[config.mk]
export PLATFORM = asap7
export DESIGN_NAME = pipe_ctrl_flat
export DESIGN_NICKNAME = d
export VERILOG_FILES = /design/src/rtl/pipe_ctrl_if.sv /design/src/rtl/pipe_ctrl.sv /design/src/flat_wrapper.sv
export SDC_FILE = /design/constraint.sdc
export NUM_CORES = 1
export LEC_CHECK = 0
export BUFFER_PORTS_ARGS = -buffer_cell BUFx4_ASAP7_75t_R
export CAP_MARGIN = 20
export CORE_AREA = 2.5 2.5 6.6 6.8
export CORNER = TC
export CTS_BUF_LIST = BUFx4_ASAP7_75t_R
export DETAILED_ROUTE_END_ITERATION = 7
export DIE_AREA = 0 0 9.1 9.3
export PLACE_DENSITY = 0.59
export SETUP_SLACK_MARGIN = 15.0
export SYNTH_ARGS = -nofsm -noshare
export SYNTH_HDL_FRONTEND = slang
export SYNTH_SLANG_ARGS = --single-unit
[constraint.sdc]
# times in ps, capacitances in fF
create_clock -name clk -period 252 [get_ports clk]
set_input_delay 37.8 -clock clk [delete_from_list [all_inputs] [get_ports clk]]
set_output_delay 37.8 -clock clk [all_outputs]
set_load 5 [all_outputs]
[src/rtl/pipe_ctrl_if.sv]
// pipe_ctrl_if -- hazard/stall inputs and pipeline enable/flush controls
// shared between the datapath (master) and the pipeline controller (slave).
`timescale 1ns/1ps

interface pipe_ctrl_if;
   // Hazard and stall conditions presented by the datapath
   logic icache_stall;
   logic dcache_stall;
   logic load_use;
   logic branch_taken;
   logic mul_start;

   // Pipeline register enables
   logic pc_en;
   logic fd_en;
   logic de_en;
   logic em_en;
   logic mw_en;

   // Bubble-insert clears; a flush overrides the matching enable
   logic fd_flush;
   logic de_flush;
   logic em_flush;
   logic mw_flush;

   // Multiply result valid in E
   logic mul_done;

   // Datapath side: raises hazards, consumes controls
   modport master (
      output icache_stall, dcache_stall, load_use, branch_taken, mul_start,
      input  pc_en, fd_en, de_en, em_en, mw_en,
      input  fd_flush, de_flush, em_flush, mw_flush,
      input  mul_done
   );

   // Controller side: consumes hazards, drives controls
   modport slave (
      input  icache_stall, dcache_stall, load_use, branch_taken, mul_start,
      output pc_en, fd_en, de_en, em_en, mw_en,
      output fd_flush, de_flush, em_flush, mw_flush,
      output mul_done
   );
endinterface

[src/rtl/pipe_ctrl.sv]
// pipe_ctrl -- five-stage pipeline stall/flush controller with a multi-cycle
// multiply hold in E.
// Optional feature macro: PIPE_CTRL_PERF_EN adds the stall_cycles and
// flush_count performance counters as extra output ports.
// MUL_LATENCY must lie in 2..15 so the latency fits the 4-bit counter.
`timescale 1ns/1ps

module pipe_ctrl #(
   parameter int MUL_LATENCY = 4
) (
   input  logic        clk,
   input  logic        reset_n,
   pipe_ctrl_if.slave  bus
`ifdef PIPE_CTRL_PERF_EN
   ,
   output logic [31:0] stall_cycles,
   output logic [15:0] flush_count
`endif
);

   typedef enum logic {
      RUN      = 1'b0,
      MUL_WAIT = 1'b1
   } state_t;

   localparam logic [3:0] CNT_LOAD = 4'(MUL_LATENCY - 1);

   state_t     state_reg;
   logic [3:0] cnt_reg;

   logic e_busy;
   logic mul_last;
   logic branch_flush;

   logic pc_en_c, fd_en_c, de_en_c, em_en_c, mw_en_c;
   logic fd_flush_c, de_flush_c, em_flush_c, mw_flush_c;
   logic mul_done_c;

   // Final countdown cycle of a multiply: result valid, E released this cycle
   assign mul_last = (state_reg == MUL_WAIT) && (cnt_reg == 4'd1);

   // E is held either by a multiply still counting down or by one just arriving
   assign e_busy = ((state_reg == MUL_WAIT) && (cnt_reg != 4'd1)) ||
                   ((state_reg == RUN) && bus.mul_start);

   // Priority resolution of stall/flush controls; reset forces a full freeze
   always_comb begin
      pc_en_c      = 1'b1;
      fd_en_c      = 1'b1;
      de_en_c      = 1'b1;
      em_en_c      = 1'b1;
      mw_en_c      = 1'b1;
      fd_flush_c   = 1'b0;
      de_flush_c   = 1'b0;
      em_flush_c   = 1'b0;
      mw_flush_c   = 1'b0;
      mul_done_c   = 1'b0;
      branch_flush = 1'b0;

      if (!reset_n) begin
         pc_en_c    = 1'b0;
         fd_en_c    = 1'b0;
         de_en_c    = 1'b0;
         em_en_c    = 1'b0;
         mw_en_c    = 1'b0;
         fd_flush_c = 1'b1;
         de_flush_c = 1'b1;
         em_flush_c = 1'b1;
         mw_flush_c = 1'b1;
      end else begin
         // The done pulse is independent of any freeze in the same cycle
         mul_done_c = mul_last;

         if (bus.dcache_stall) begin
            // M cannot retire: freeze everything up to M, drain a bubble into W
            pc_en_c    = 1'b0;
            fd_en_c    = 1'b0;
            de_en_c    = 1'b0;
            em_en_c    = 1'b0;
            mw_flush_c = 1'b1;
         end else if (e_busy) begin
            // E occupied by the multiply: hold front end, bubble into M
            pc_en_c    = 1'b0;
            fd_en_c    = 1'b0;
            de_en_c    = 1'b0;
            em_flush_c = 1'b1;
         end else if (bus.branch_taken) begin
            // Redirect: squash the two younger instructions, fetch the target
            fd_flush_c   = 1'b1;
            de_flush_c   = 1'b1;
            branch_flush = 1'b1;
         end else if (bus.load_use) begin
            // Keep the dependent instruction in D, bubble into E
            pc_en_c    = 1'b0;
            fd_en_c    = 1'b0;
            de_flush_c = 1'b1;
         end else if (bus.icache_stall) begin
            // No instruction fetched: hold PC, bubble into D
            pc_en_c    = 1'b0;
            fd_flush_c = 1'b1;
         end
      end
   end

   assign bus.pc_en    = pc_en_c;
   assign bus.fd_en    = fd_en_c;
   assign bus.de_en    = de_en_c;
   assign bus.em_en    = em_en_c;
   assign bus.mw_en    = mw_en_c;
   assign bus.fd_flush = fd_flush_c;
   assign bus.de_flush = de_flush_c;
   assign bus.em_flush = em_flush_c;
   assign bus.mw_flush = mw_flush_c;
   assign bus.mul_done = mul_done_c;

   // Multiply FSM: accept when not frozen by M, count down regardless of stalls
   always_ff @(posedge clk or negedge reset_n) begin
      if (!reset_n) begin
         state_reg <= RUN;
         cnt_reg   <= 4'd0;
      end else begin
         case (state_reg)
            RUN: begin
               if (bus.mul_start && !bus.dcache_stall) begin
                  state_reg <= MUL_WAIT;
                  cnt_reg   <= CNT_LOAD;
               end
            end
            MUL_WAIT: begin
               cnt_reg <= cnt_reg - 4'd1;
               if (cnt_reg == 4'd1) begin
                  state_reg <= RUN;
               end
            end
            default: begin
               state_reg <= RUN;
               cnt_reg   <= 4'd0;
            end
         endcase
      end
   end

`ifdef PIPE_CTRL_PERF_EN
   logic [31:0] stall_cycles_reg;
   logic [15:0] flush_count_reg;

   // Count PC-hold cycles and taken-branch redirects; both wrap naturally
   always_ff @(posedge clk or negedge reset_n) begin
      if (!reset_n) begin
         stall_cycles_reg <= 32'd0;
         flush_count_reg  <= 16'd0;
      end else begin
         if (!pc_en_c) begin
            stall_cycles_reg <= stall_cycles_reg + 32'd1;
         end
         if (branch_flush) begin
            flush_count_reg <= flush_count_reg + 16'd1;
         end
      end
   end

   assign stall_cycles = stall_cycles_reg;
   assign flush_count  = flush_count_reg;
`endif

endmodule

[src/flat_wrapper.sv]
// flat-port wrapper written by rule: the top's interface ports become plain ports
module pipe_ctrl_flat 
#(
   parameter int MUL_LATENCY = 4
)
  (clk, reset_n, bus_icache_stall, bus_dcache_stall, bus_load_use, bus_branch_taken, bus_mul_start, bus_pc_en, bus_fd_en, bus_de_en, bus_em_en, bus_mw_en, bus_fd_flush, bus_de_flush, bus_em_flush, bus_mw_flush, bus_mul_done);
  pipe_ctrl_if bus_i ();
  input  logic clk;
  input  logic reset_n;
  input wire logic [$bits(bus_i.icache_stall)-1:0] bus_icache_stall;
  input wire logic [$bits(bus_i.dcache_stall)-1:0] bus_dcache_stall;
  input wire logic [$bits(bus_i.load_use)-1:0] bus_load_use;
  input wire logic [$bits(bus_i.branch_taken)-1:0] bus_branch_taken;
  input wire logic [$bits(bus_i.mul_start)-1:0] bus_mul_start;
  output wire logic [$bits(bus_i.pc_en)-1:0] bus_pc_en;
  output wire logic [$bits(bus_i.fd_en)-1:0] bus_fd_en;
  output wire logic [$bits(bus_i.de_en)-1:0] bus_de_en;
  output wire logic [$bits(bus_i.em_en)-1:0] bus_em_en;
  output wire logic [$bits(bus_i.mw_en)-1:0] bus_mw_en;
  output wire logic [$bits(bus_i.fd_flush)-1:0] bus_fd_flush;
  output wire logic [$bits(bus_i.de_flush)-1:0] bus_de_flush;
  output wire logic [$bits(bus_i.em_flush)-1:0] bus_em_flush;
  output wire logic [$bits(bus_i.mw_flush)-1:0] bus_mw_flush;
  output wire logic [$bits(bus_i.mul_done)-1:0] bus_mul_done;
  assign bus_i.icache_stall = bus_icache_stall;
  assign bus_i.dcache_stall = bus_dcache_stall;
  assign bus_i.load_use = bus_load_use;
  assign bus_i.branch_taken = bus_branch_taken;
  assign bus_i.mul_start = bus_mul_start;
  assign bus_pc_en = bus_i.pc_en;
  assign bus_fd_en = bus_i.fd_en;
  assign bus_de_en = bus_i.de_en;
  assign bus_em_en = bus_i.em_en;
  assign bus_mw_en = bus_i.mw_en;
  assign bus_fd_flush = bus_i.fd_flush;
  assign bus_de_flush = bus_i.de_flush;
  assign bus_em_flush = bus_i.em_flush;
  assign bus_mw_flush = bus_i.mw_flush;
  assign bus_mul_done = bus_i.mul_done;
  pipe_ctrl #(.MUL_LATENCY(MUL_LATENCY)) u_core (.clk(clk), .reset_n(reset_n), .bus(bus_i));
endmodule
==> impl_metrics.json, run 1 <==
{
  "insertedDiodeCount": 0,
  "core_um2": 16.4,
  "finalHoldWorstSlack_ps": 7.48,
  "mostFrequentLayoutCells": "BUFx4_ASAP7_75t_R (14), BUFx3_ASAP7_75t_R (9), INVx1_ASAP7_75t_R (7)",
  "largest_register_ffs": 4,
  "net_switching_fraction_of_the_power": 0.360,
  "area_of_the_die_um2": 84.6,
  "place_worst_setup_slack_ps": 10.2,
  "grt_first_pass_wirelength_um": 227,
  "route.antenna.remaining_nets": 0,
  "area.sequential_um2": 1.90,
  "clock-root-buffer": "BUFx4_ASAP7_75t_R",
  "wl_um": 140,
  "tritoncts.num_buffers": 3,
  "max-slew-margin-rel": 0.865,
  "drv_slew": 0,
  "outcome": "finished with violations",
  "clockPowerShare": 0.168,
  "clkSlewWorstSetupHoldPaths_ps": 12,
  "final_core_util": 0.588,
  "setup_ws_ps": -22.4,
  "detail_route.first_pass.iterations": 2,
  "initialDrtViolationCount": 19,
  "setup.worst_path.end_class": "output port",
  "dr_total_vias": 487,
  "period_minus_slack_ps": 274,
  "setup.worst_path.class": "reg2out",
  "cts-root-to-sink-buffers": 2,
  "cp_slowest_cell": "DFFASRHQNx1_ASAP7_75t_R",
  "synthCells": 44,
  "power_density_over_the_cells_nw_per_um2": 23600,
  "grt_pass1_vias": 492,
  "fin_nets": 83,
  "pin_count": 17,
  "ys.warnings.count": 1,
  "timing.max_cap.violations": 0,
  "crit_fanout": 5,
  "die_y_um": 9.30,
  "maximum_number_of_pins_on_one_net_before_global_route_repair": 11,
  "timing.final.setup_violations": 7,
  "drc": 0,
  "worstPathArrival_ps": 237,
  "vdd.ir_drop.worst_v": 0.00591,
  "drt-vias-per-instance": 4.64,
  "switchingPower_uw": 81.9,
  "globalRouteTotalUtil": 0.0221,
  "critical_path_buf_inv_count": 2,
  "place.detailed.hpwl_um": 125,
  "ys_seq_elements": 5,
  "wl_m3_um": 73,
  "placement_rows": 15,
  "post_synth.cell_area_avg_um2": 0.132,
  "post_drt_wl_per_cell_um": 1.33,
  "clock-skew-final_ps": 1.18,
  "sequentialPowerShare": 0.217,
  "start_kind": "register",
  "cts_tree": "built",
  "worst_pin_slew_ps": 43.3,
  "unrepaired_setup_endpoints_after_global_routing": "yes",
  "dr_wl_m4_um": 11,
  "cts.sinks": 5,
  "wl_m2_um": 39,
  "synth-seq-area-share": 0.327,
  "cts.htree.levels": 1,
  "worst_skew_pair.late_latency_ps": 45,
  "fillCellCount": 101,
  "multiInputGateArea_um2": 3.18,
  "yosys.cell_types.count": 19,
  "critical-path-top-delay-family": "flip-flops",
  "path_cells": "NOR2x2 > AO32x1 > BUFx3 > AO31x2 > BUFx6f",
  "achievable-frequency_ghz": 3.64,
  "proportion_of_layout_cells_with_a_drive_suffix_above_1": 0.587,
  "post-route-period-util": 1.09,
  "total_leakage_power_nw": 8.26,
  "p_int_uw": 146,
  "comb_power_share": 0.615,
  "port_buffers": 16,
  "grt_remaining_overflow": 0,
  "failed_checks": "negative setup slack",
  "cp_data_required_time_ps": 214,
  "globalplace.congestion": 0.487,
  "dieWidth_um": 9.10,
  "start_util": 0.353,
  "most_common_cell_after_layout_fill_and_taps_aside": "BUFx4_ASAP7_75t_R",
  "min_path_type": "in2async",
  "syn-cell-area_um2": 5.79,
  "hold_viol": 0,
  "area_growth_synth_to_finish_pct": 66.5,
  "crit_path_max_incr_delay_ps": 69
}
## repair_timing
action                                  in CTS  in global routing
setup buffers                                2                  1
pin swaps                                    6                  3
hold endpoints to repair                     5                  0
resized for setup                           12                  0
endpoints found under the setup margin       7                  7
hold buffers                                 1                  0
## cell usage after synthesis
cell type | n | area share
NOR2x1_ASAP7_75t_R | 2 | 0.030
BUFx6f_ASAP7_75t_R | 2 | 0.050
DFFASRHQNx1_ASAP7_75t_R | 5 | 0.33
AO21x1_ASAP7_75t_R | 4 | 0.060
XOR2x2_ASAP7_75t_R | 1 | 0.028
OA211x2_ASAP7_75t_R | 2 | 0.040
OA21x2_ASAP7_75t_R | 3 | 0.053
NOR2x2_ASAP7_75t_R | 1 | 0.025
AND2x2_ASAP7_75t_R | 4 | 0.060
OAI21x1_ASAP7_75t_R | 1 | 0.020
OR2x2_ASAP7_75t_R | 1 | 0.015
AND3x1_ASAP7_75t_R | 2 | 0.030
AO32x1_ASAP7_75t_R | 1 | 0.020
OAI22x1_ASAP7_75t_R | 1 | 0.025
TIEHIx1_ASAP7_75t_R | 1 | 0.0076
INVx1_ASAP7_75t_R | 7 | 0.053
BUFx2_ASAP7_75t_R | 1 | 0.013
AOI21x1_ASAP7_75t_R | 3 | 0.060
AO31x2_ASAP7_75t_R | 2 | 0.081
## metrics by stage
step | instances | TNS [ps] | total power [mW] | area (µm²)
6_report | 105 | -126 | 0.228 | 9.64
2_1_floorplan | 48 | 0 | 0.148 | 5.96
3_5_place_dp | 97 | 0 | 0.175 | 8.63
4_1_cts | 104 | -148 | 0.226 | 9.55
3_3_place_gp | 97 | 0 | 0.175 | 8.63
5_1_grt | 105 | -181 | 0.236 | 9.64
## worst reg2reg max path: cells and delay by family, from the launching register on
family	cells	stage delay (ps)
and+or+nand+nor	1	30
xor gates and xnor gates	1	30
DFF	1	57
buffers and inverters	2	40
AOI/OAI and AO/OA	1	14
## metal layers
metal | part of all wire | track usage | vias up
M1 | - | - | 203
M2 | 0.28 | 0.0333 | 246
M3 | 0.52 | 0.0443 | 22
M4 | 0.079 | 0.0119 | 16
M5 | 0.11 | 0.0191 | 0
M6 | 0 | 0 | 0
M7 | 0 | 0 | -
## cells by family (layout without fill, tap and decap cells)
kind of cell	Yosys count	count (layout)	synth area share
compound gates	17	17	0.360
simple gates	10	10	0.161
flops	5	5	0.327
other cells	1	5	0.00756
xor+xnor	1	1	0.0277
buf+inv	10	37	0.116
## final timing paths
path	from	to	slack, ps	cells after the start
setup / recovery	u_core.state_reg$_DFF_PN0_	bus_fd_flush	-22	5
hold / removal	reset_n	u_core.cnt_reg[2]$_DFFE_PN0P_	7	2
setup reg to reg	u_core.cnt_reg[1]$_DFFE_PN0P_	u_core.cnt_reg[3]$_DFFE_PN0P_	62	5
hold reg to reg	u_core.cnt_reg[3]$_DFFE_PN0P_	u_core.cnt_reg[3]$_DFFE_PN0P_	75	2
max in group asynchronous	reset_n	u_core.cnt_reg[3]$_DFFE_PN0P_	230	2
min in group clk	bus_mul_start	u_core.cnt_reg[3]$_DFFE_PN0P_	32	3
## power groups by stage
stage | combinational, mW | sequential, mW | clock [mW]
after floorplan | 0.0925 | 0.0553 | 0
after global placement | 0.125 | 0.0500 | 0
after detailed placement | 0.125 | 0.0503 | 0
after CTS | 0.138 | 0.0498 | 0.0390
after global routing | 0.145 | 0.0503 | 0.0406
final | 0.140 | 0.0494 | 0.0383
## cell type report
| type | instances | share of cell area |
|---|---|---|
| Inverter | 7 | 0.0318 |
| Clock buffer | 4 | 0.0424 |
| Sequential cell | 5 | 0.197 |
| Multi-Input combinational cell | 28 | 0.330 |
| Timing Repair Buffer | 26 | 0.286 |
| Tie cell | 5 | 0.0227 |
| Tap cell | 30 | 0.0908 |
No activity file was read; power rests on OpenSTA's default activity.
==> run 2: changes to the inputs <==
Clock period 252 ps to 309 ps, I/O delays scaled along.
==> run 2 against run 1 <==
Register-to-register slack better by 57 ps. Clock power is 20% lower. Critical path depth fell by 1. Total power shrank 21%. Clock skew down 0.051 ps. Core utilization shrank 1.9 points. The flow now finishes without violations. Critical endpoint is now bus_fd_en. Final cell count fell by 1.9%. Worst hold slack gained 8.5 ps. Wire length grew 2.9%. Setup slack improved by 44 ps. Sequential share of layout area grew 0.65 points.
==> impl_metrics.json, run 2 (synthesis gave the netlist of run 1 again) <==
{
  "cp_data_required_time_ps": 263,
  "die_y_um": 9.30,
  "cts.sinks": 5,
  "clock-root-buffer": "BUFx4_ASAP7_75t_R",
  "total_leakage_power_nw": 7.55,
  "p_int_uw": 115,
  "comb_power_share": 0.595,
  "start_kind": "register",
  "fin_nets": 81,
  "setup.worst_path.class": "reg2out",
  "pin_count": 17,
  "finalHoldWorstSlack_ps": 16.0,
  "timing.max_cap.violations": 0,
  "initialDrtViolationCount": 2,
  "maximum_number_of_pins_on_one_net_before_global_route_repair": 11,
  "mostFrequentLayoutCells": "BUFx4_ASAP7_75t_R (16), INVx1_ASAP7_75t_R (7), BUFx3_ASAP7_75t_R (6)",
  "r2r-start": "u_core.cnt_reg[0]$_DFFE_PN0P_",
  "dieWidth_um": 9.10,
  "grt_remaining_overflow": 0,
  "critical-path-top-delay-family": "compound AO/OA/AOI/OAI gates",
  "cts_tree": "built",
  "start_util": 0.353,
  "cp_slowest_cell": "DFFASRHQNx1_ASAP7_75t_R",
  "post_drt_wl_per_cell_um": 1.40,
  "cts.htree.levels": 1,
  "vdd.ir_drop.worst_v": 0.00525,
  "net_switching_fraction_of_the_power": 0.366,
  "largest_register_ffs": 4,
  "critical_path_buf_inv_count": 1,
  "max-slew-margin-rel": 0.842,
  "switchingPower_uw": 66.2,
  "area_growth_synth_to_finish_pct": 61.2,
  "drv_slew": 0,
  "power_uw": 181,
  "outcome": "finished, final reports clean",
  "port_buffers": 16,
  "tritoncts.num_buffers": 3,
  "insertedDiodeCount": 0,
  "drt-vias-per-instance": 4.73,
  "drc": 0,
  "hold_viol": 0,
  "achievable-frequency_ghz": 3.48,
  "globalplace.congestion": 0.493,
  "core_um2": 16.4,
  "grt_pass1_vias": 497,
  "place.detailed.hpwl_um": 120,
  "wl_m3_um": 75,
  "grt_first_pass_wirelength_um": 225,
  "worst_pin_slew_ps": 50.5,
  "min_path_type": "in2async",
  "proportion_of_layout_cells_with_a_drive_suffix_above_1": 0.589,
  "most_common_cell_after_layout_fill_and_taps_aside": "BUFx4_ASAP7_75t_R",
  "path_cells": "NOR2x2 > AO32x2 > OA211x2 > BUFx4f",
  "detail_route.first_pass.iterations": 3,
  "wl_um": 144,
  "final_core_util": 0.569,
  "dr_wl_m4_um": 12,
  "timing.final.setup_violations": 0,
  "power_density_over_the_cells_nw_per_um2": 19400,
  "unrepaired_setup_endpoints_after_global_routing": "no",
  "crit_path_max_incr_delay_ps": 73,
  "clock-skew-final_ps": 1.13,
  "clkSlewWorstSetupHoldPaths_ps": 11,
  "totalNegativeSetupSlack_ps": 0,
  "area_of_the_die_um2": 84.6,
  "period_minus_slack_ps": 287,
  "cts-root-to-sink-buffers": 2,
  "globalRouteTotalUtil": 0.0221,
  "dr_total_vias": 487,
  "clockPowerShare": 0.170,
  "route.antenna.remaining_nets": 0,
  "placement_rows": 15,
  "worstPathArrival_ps": 241,
  "wl_m2_um": 38,
  "worst_skew_pair.late_latency_ps": 45,
  "setup.worst_path.end_class": "output port",
  "crit_fanout": 4,
  "post-route-period-util": 0.930,
  "sequentialPowerShare": 0.235,
  "critical_path.startpoint": "u_core.state_reg$_DFF_PN0_"
}
==> run 2: path summary, 6_finish.rpt <==
check,depth (start not counted),end,slack (ps)
max,4,bus_fd_en,22
min,2,u_core.cnt_reg[3]$_DFFE_PN0P_,16
max in group asynchronous,2,u_core.cnt_reg[0]$_DFFE_PN0P_,278
max reg2reg,4,u_core.cnt_reg[3]$_DFFE_PN0P_,119
min reg2reg,1,u_core.cnt_reg[3]$_DFFE_PN0P_,68
min in group clk,3,u_core.cnt_reg[3]$_DFFE_PN0P_,38
==> run 2: power by group through the flow <==
stage | Clock [mW] | Sequential [mW] | Combinational, mW
after global routing | 0.0320 | 0.0431 | 0.112
final | 0.0307 | 0.0425 | 0.108
after floorplan | 0 | 0.0450 | 0.0754
after global placement | 0 | 0.0450 | 0.0875
after detailed placement | 0 | 0.0454 | 0.0876
after CTS | 0.0309 | 0.0426 | 0.108
==> run 2: cell type report <==
class                           instances  area (µm²)
Clock buffer                            4       0.408
Fill cell                             101        7.07
Inverter                                7       0.306
Multi-Input combinational cell         28        3.19
Sequential cell                         5        1.90
Tap cell                               30       0.875
Tie cell                                5       0.219
Timing Repair Buffer                   24        2.43
==> run 2: stage by stage <==
step                instances  cell area, µm²  worst slack (ps)
floorplan                  48            5.96              60.2
global placement           93            8.28              32.6
detailed placement         93            8.28              30.2
CTS                       102            9.26              20.3
global route              103            9.33              15.4
finish                    103            9.33              21.6
==> run 2: timing repair <==
action,in CTS,in global routing
setup endpoints to repair,6,1
hold buffers,0,1
endpoints found under the hold margin,0,2
pin swaps,3,1
resized for setup,5,0
gates cloned,0,0
setup buffers,5,0
==> run 2: layer usage <==
layer,share of wire,up-vias,track usage
M5,0.12,0,0.0177
M4,0.083,14,0.0169
M2,0.26,247,0.0282
M6,0,0,0
M3,0.52,27,0.0461
M7,0,-,0
M1,-,199,-
==> run 3: changes to the inputs <==
Settings changed: PLACE_DENSITY 0.59 to 0.63.
==> run 3 against run 2 <==
Sequential power is 2% lower. Total power is 3.2% higher. Non-clock buffer count is 2 higher. Critical path type unchanged. Largest power group unchanged. Highest routed layer unchanged.
==> impl_metrics.json, run 3 (synthesis gave the netlist of run 1 again) <==
{
  "rr_endpoint": "u_core.cnt_reg[1]$_DFFE_PN0P_",
  "postLayoutCellArea_um2": 9.49,
  "fin_nets": 83,
  "pin_count": 17,
  "placed_instance_area_um2": 8.28,
  "area_growth_synth_to_finish_pct": 64.0,
  "wl_um": 142,
  "worst_pin_slew_ps": 46.5,
  "dr_total_vias": 494,
  "place.detailed.hpwl_um": 115,
  "worstPathArrival_ps": 246,
  "core_um2": 16.4,
  "cp_data_required_time_ps": 263,
  "worst_skew_pair.late_latency_ps": 45,
  "die_y_um": 9.30,
  "grt_pass1_vias": 482,
  "power_density_over_the_cells_nw_per_um2": 19700,
  "tritoncts.num_buffers": 3,
  "p_int_uw": 119,
  "area_of_the_die_um2": 84.6,
  "post_drt_wl_per_cell_um": 1.35,
  "cts.htree.levels": 1,
  "max-slew-margin-rel": 0.855,
  "path_cells": "NOR2x2 > AO32x2 > BUFx6f > AO31x2 > BUFx4",
  "critical_path.startpoint": "u_core.state_reg$_DFF_PN0_",
  "path_depth": 5,
  "cts-root-to-sink-buffers": 2,
  "route.antenna.remaining_nets": 0,
  "initialDrtViolationCount": 10,
  "clock-skew-final_ps": 1.17,
  "period_minus_slack_ps": 292,
  "maximum_number_of_pins_on_one_net_before_global_route_repair": 11,
  "power_uw": 187,
  "unrepaired_setup_endpoints_after_global_routing": "yes",
  "start_kind": "register",
  "port_buffers": 16,
  "cp_slowest_cell": "DFFASRHQNx1_ASAP7_75t_R",
  "critical-path-top-delay-family": "flip-flops",
  "clkSlewWorstSetupHoldPaths_ps": 12,
  "dieWidth_um": 9.10,
  "worst-r2r-setup-slack_ps": 112,
  "most_common_cell_after_layout_fill_and_taps_aside": "BUFx4_ASAP7_75t_R",
  "post-route-period-util": 0.945,
  "insertedDiodeCount": 0,
  "setup.worst_path.class": "reg2out",
  "min_path_type": "in2async",
  "start_util": 0.353,
  "totalNegativeSetupSlack_ps": 0,
  "largest_register_ffs": 4,
  "grt_first_pass_wirelength_um": 231,
  "globalplace.congestion": 0.488,
  "clockPowerShare": 0.168,
  "comb_power_share": 0.608,
  "proportion_of_layout_cells_with_a_drive_suffix_above_1": 0.600,
  "critical_path_buf_inv_count": 2,
  "placement_rows": 15,
  "setup.worst_path.end_class": "output port",
  "mostFrequentLayoutCells": "BUFx4_ASAP7_75t_R (17), BUFx3_ASAP7_75t_R (8), INVx1_ASAP7_75t_R (7)",
  "switchingPower_uw": 67.6,
  "cts_tree": "built",
  "crit_path_max_incr_delay_ps": 69,
  "vdd.ir_drop.worst_v": 0.00517,
  "cts.sinks": 5,
  "area.sequential_um2": 1.90,
  "r2r-start": "u_core.state_reg$_DFF_PN0_",
  "worst_r2r_path_depth": 5,
  "drt-vias-per-instance": 4.70,
  "multiInputGateArea_um2": 3.19,
  "detail_route.first_pass.iterations": 2,
  "fillCellCount": 89,
  "total_leakage_power_nw": 7.76,
  "achievable-frequency_ghz": 3.43,
  "sequentialPowerShare": 0.224,
  "net_switching_fraction_of_the_power": 0.363,
  "timing.max_cap.violations": 0,
  "crit_fanout": 4,
  "globalRouteTotalUtil": 0.0222,
  "drv_slew": 0,
  "outcome": "finished, final reports clean",
  "grt_remaining_overflow": 0,
  "timing.final.setup_violations": 0,
  "cp-endpoint": "bus_de_flush",
  "clock-root-buffer": "BUFx4_ASAP7_75t_R",
  "hold_viol": 0,
  "final_core_util": 0.579,
  "drc": 0
}
run 3: cell count changes in the layout (fill, tap and decap cells not counted):
cell                before  now
BUFx4f_ASAP7_75t_R       4    3
BUFx4_ASAP7_75t_R       16   17
BUFx3_ASAP7_75t_R        6    8
run 3: how the worst min path moves through the flow:
stage / from / end / slack (ps) / cells past startpoint
6_report: reset_n / u_core.cnt_reg[1]$_DFFE_PN0P_ / 15 / 2
5_1_grt: reset_n / u_core.cnt_reg[1]$_DFFE_PN0P_ / 15 / 2
4_1_cts: reset_n / u_core.cnt_reg[1]$_DFFE_PN0P_ / 0.3 / 1
3_5_place_dp: reset_n / u_core.cnt_reg[2]$_DFFE_PN0P_ / 49 / 1
3_3_place_gp: reset_n / u_core.cnt_reg[2]$_DFFE_PN0P_ / 49 / 1
2_1_floorplan: reset_n / u_core.cnt_reg[0]$_DFFE_PN0P_ / 25 / 0
run 3: layout make-up:
| class | count | share of cell area |
|---|---|---|
| tie cells | 5 | 0.0230 |
| multi-input cells | 28 | 0.336 |
| inverters | 7 | 0.0323 |
| repair buffers | 26 | 0.273 |
| clock buffers | 4 | 0.0430 |
| flip-flops and latches | 5 | 0.200 |
| well taps | 30 | 0.0922 |
run 3: timing repair:
item	in CTS	in global routing
endpoints found under the hold margin	0	1
gates cloned	0	0
hold buffers	0	1
setup buffers	5	2
resized for setup	1	4
endpoints found under the setup margin	6	5
pin swaps	3	2
run 3: layer usage:
metal	up-vias	routed length [µm]	track usage
M1	203	-	-
M2	250	38	0.0324
M3	24	76	0.0454
M4	17	12	0.0124
M5	0	15	0.0186
M6	0	0	0
M7	-	0	0
run 3: per-stage QoR:
| stage | hold WS, ps | instances | setup WS, ps |
|---|---|---|---|
| floorplan | 25.2 | 48 | 60.2 |
| global placement | 48.9 | 93 | 32.6 |
| detailed placement | 48.9 | 93 | 30.5 |
| CTS | 0.325 | 102 | 15.2 |
| global route | 15.4 | 105 | 11.0 |
| finish | 15.5 | 105 | 17.1 |
run 3: worst register-to-register path, delay by kind of cell, from the launching register on:
family                 cells  stage delay [ps]
buffers and inverters      3               65
AO/OA/AOI/OAI              2               45
flip-flops                 1               71
run 3: power by group through the flow:
stage	Sequential (mW)	Clock, mW	Combinational (mW)
after floorplan	0.0450	0	0.0754
final	0.0418	0.0313	0.113
after global placement	0.0450	0	0.0873
after global routing	0.0425	0.0329	0.117
after detailed placement	0.0452	0	0.0868
after CTS	0.0419	0.0317	0.105
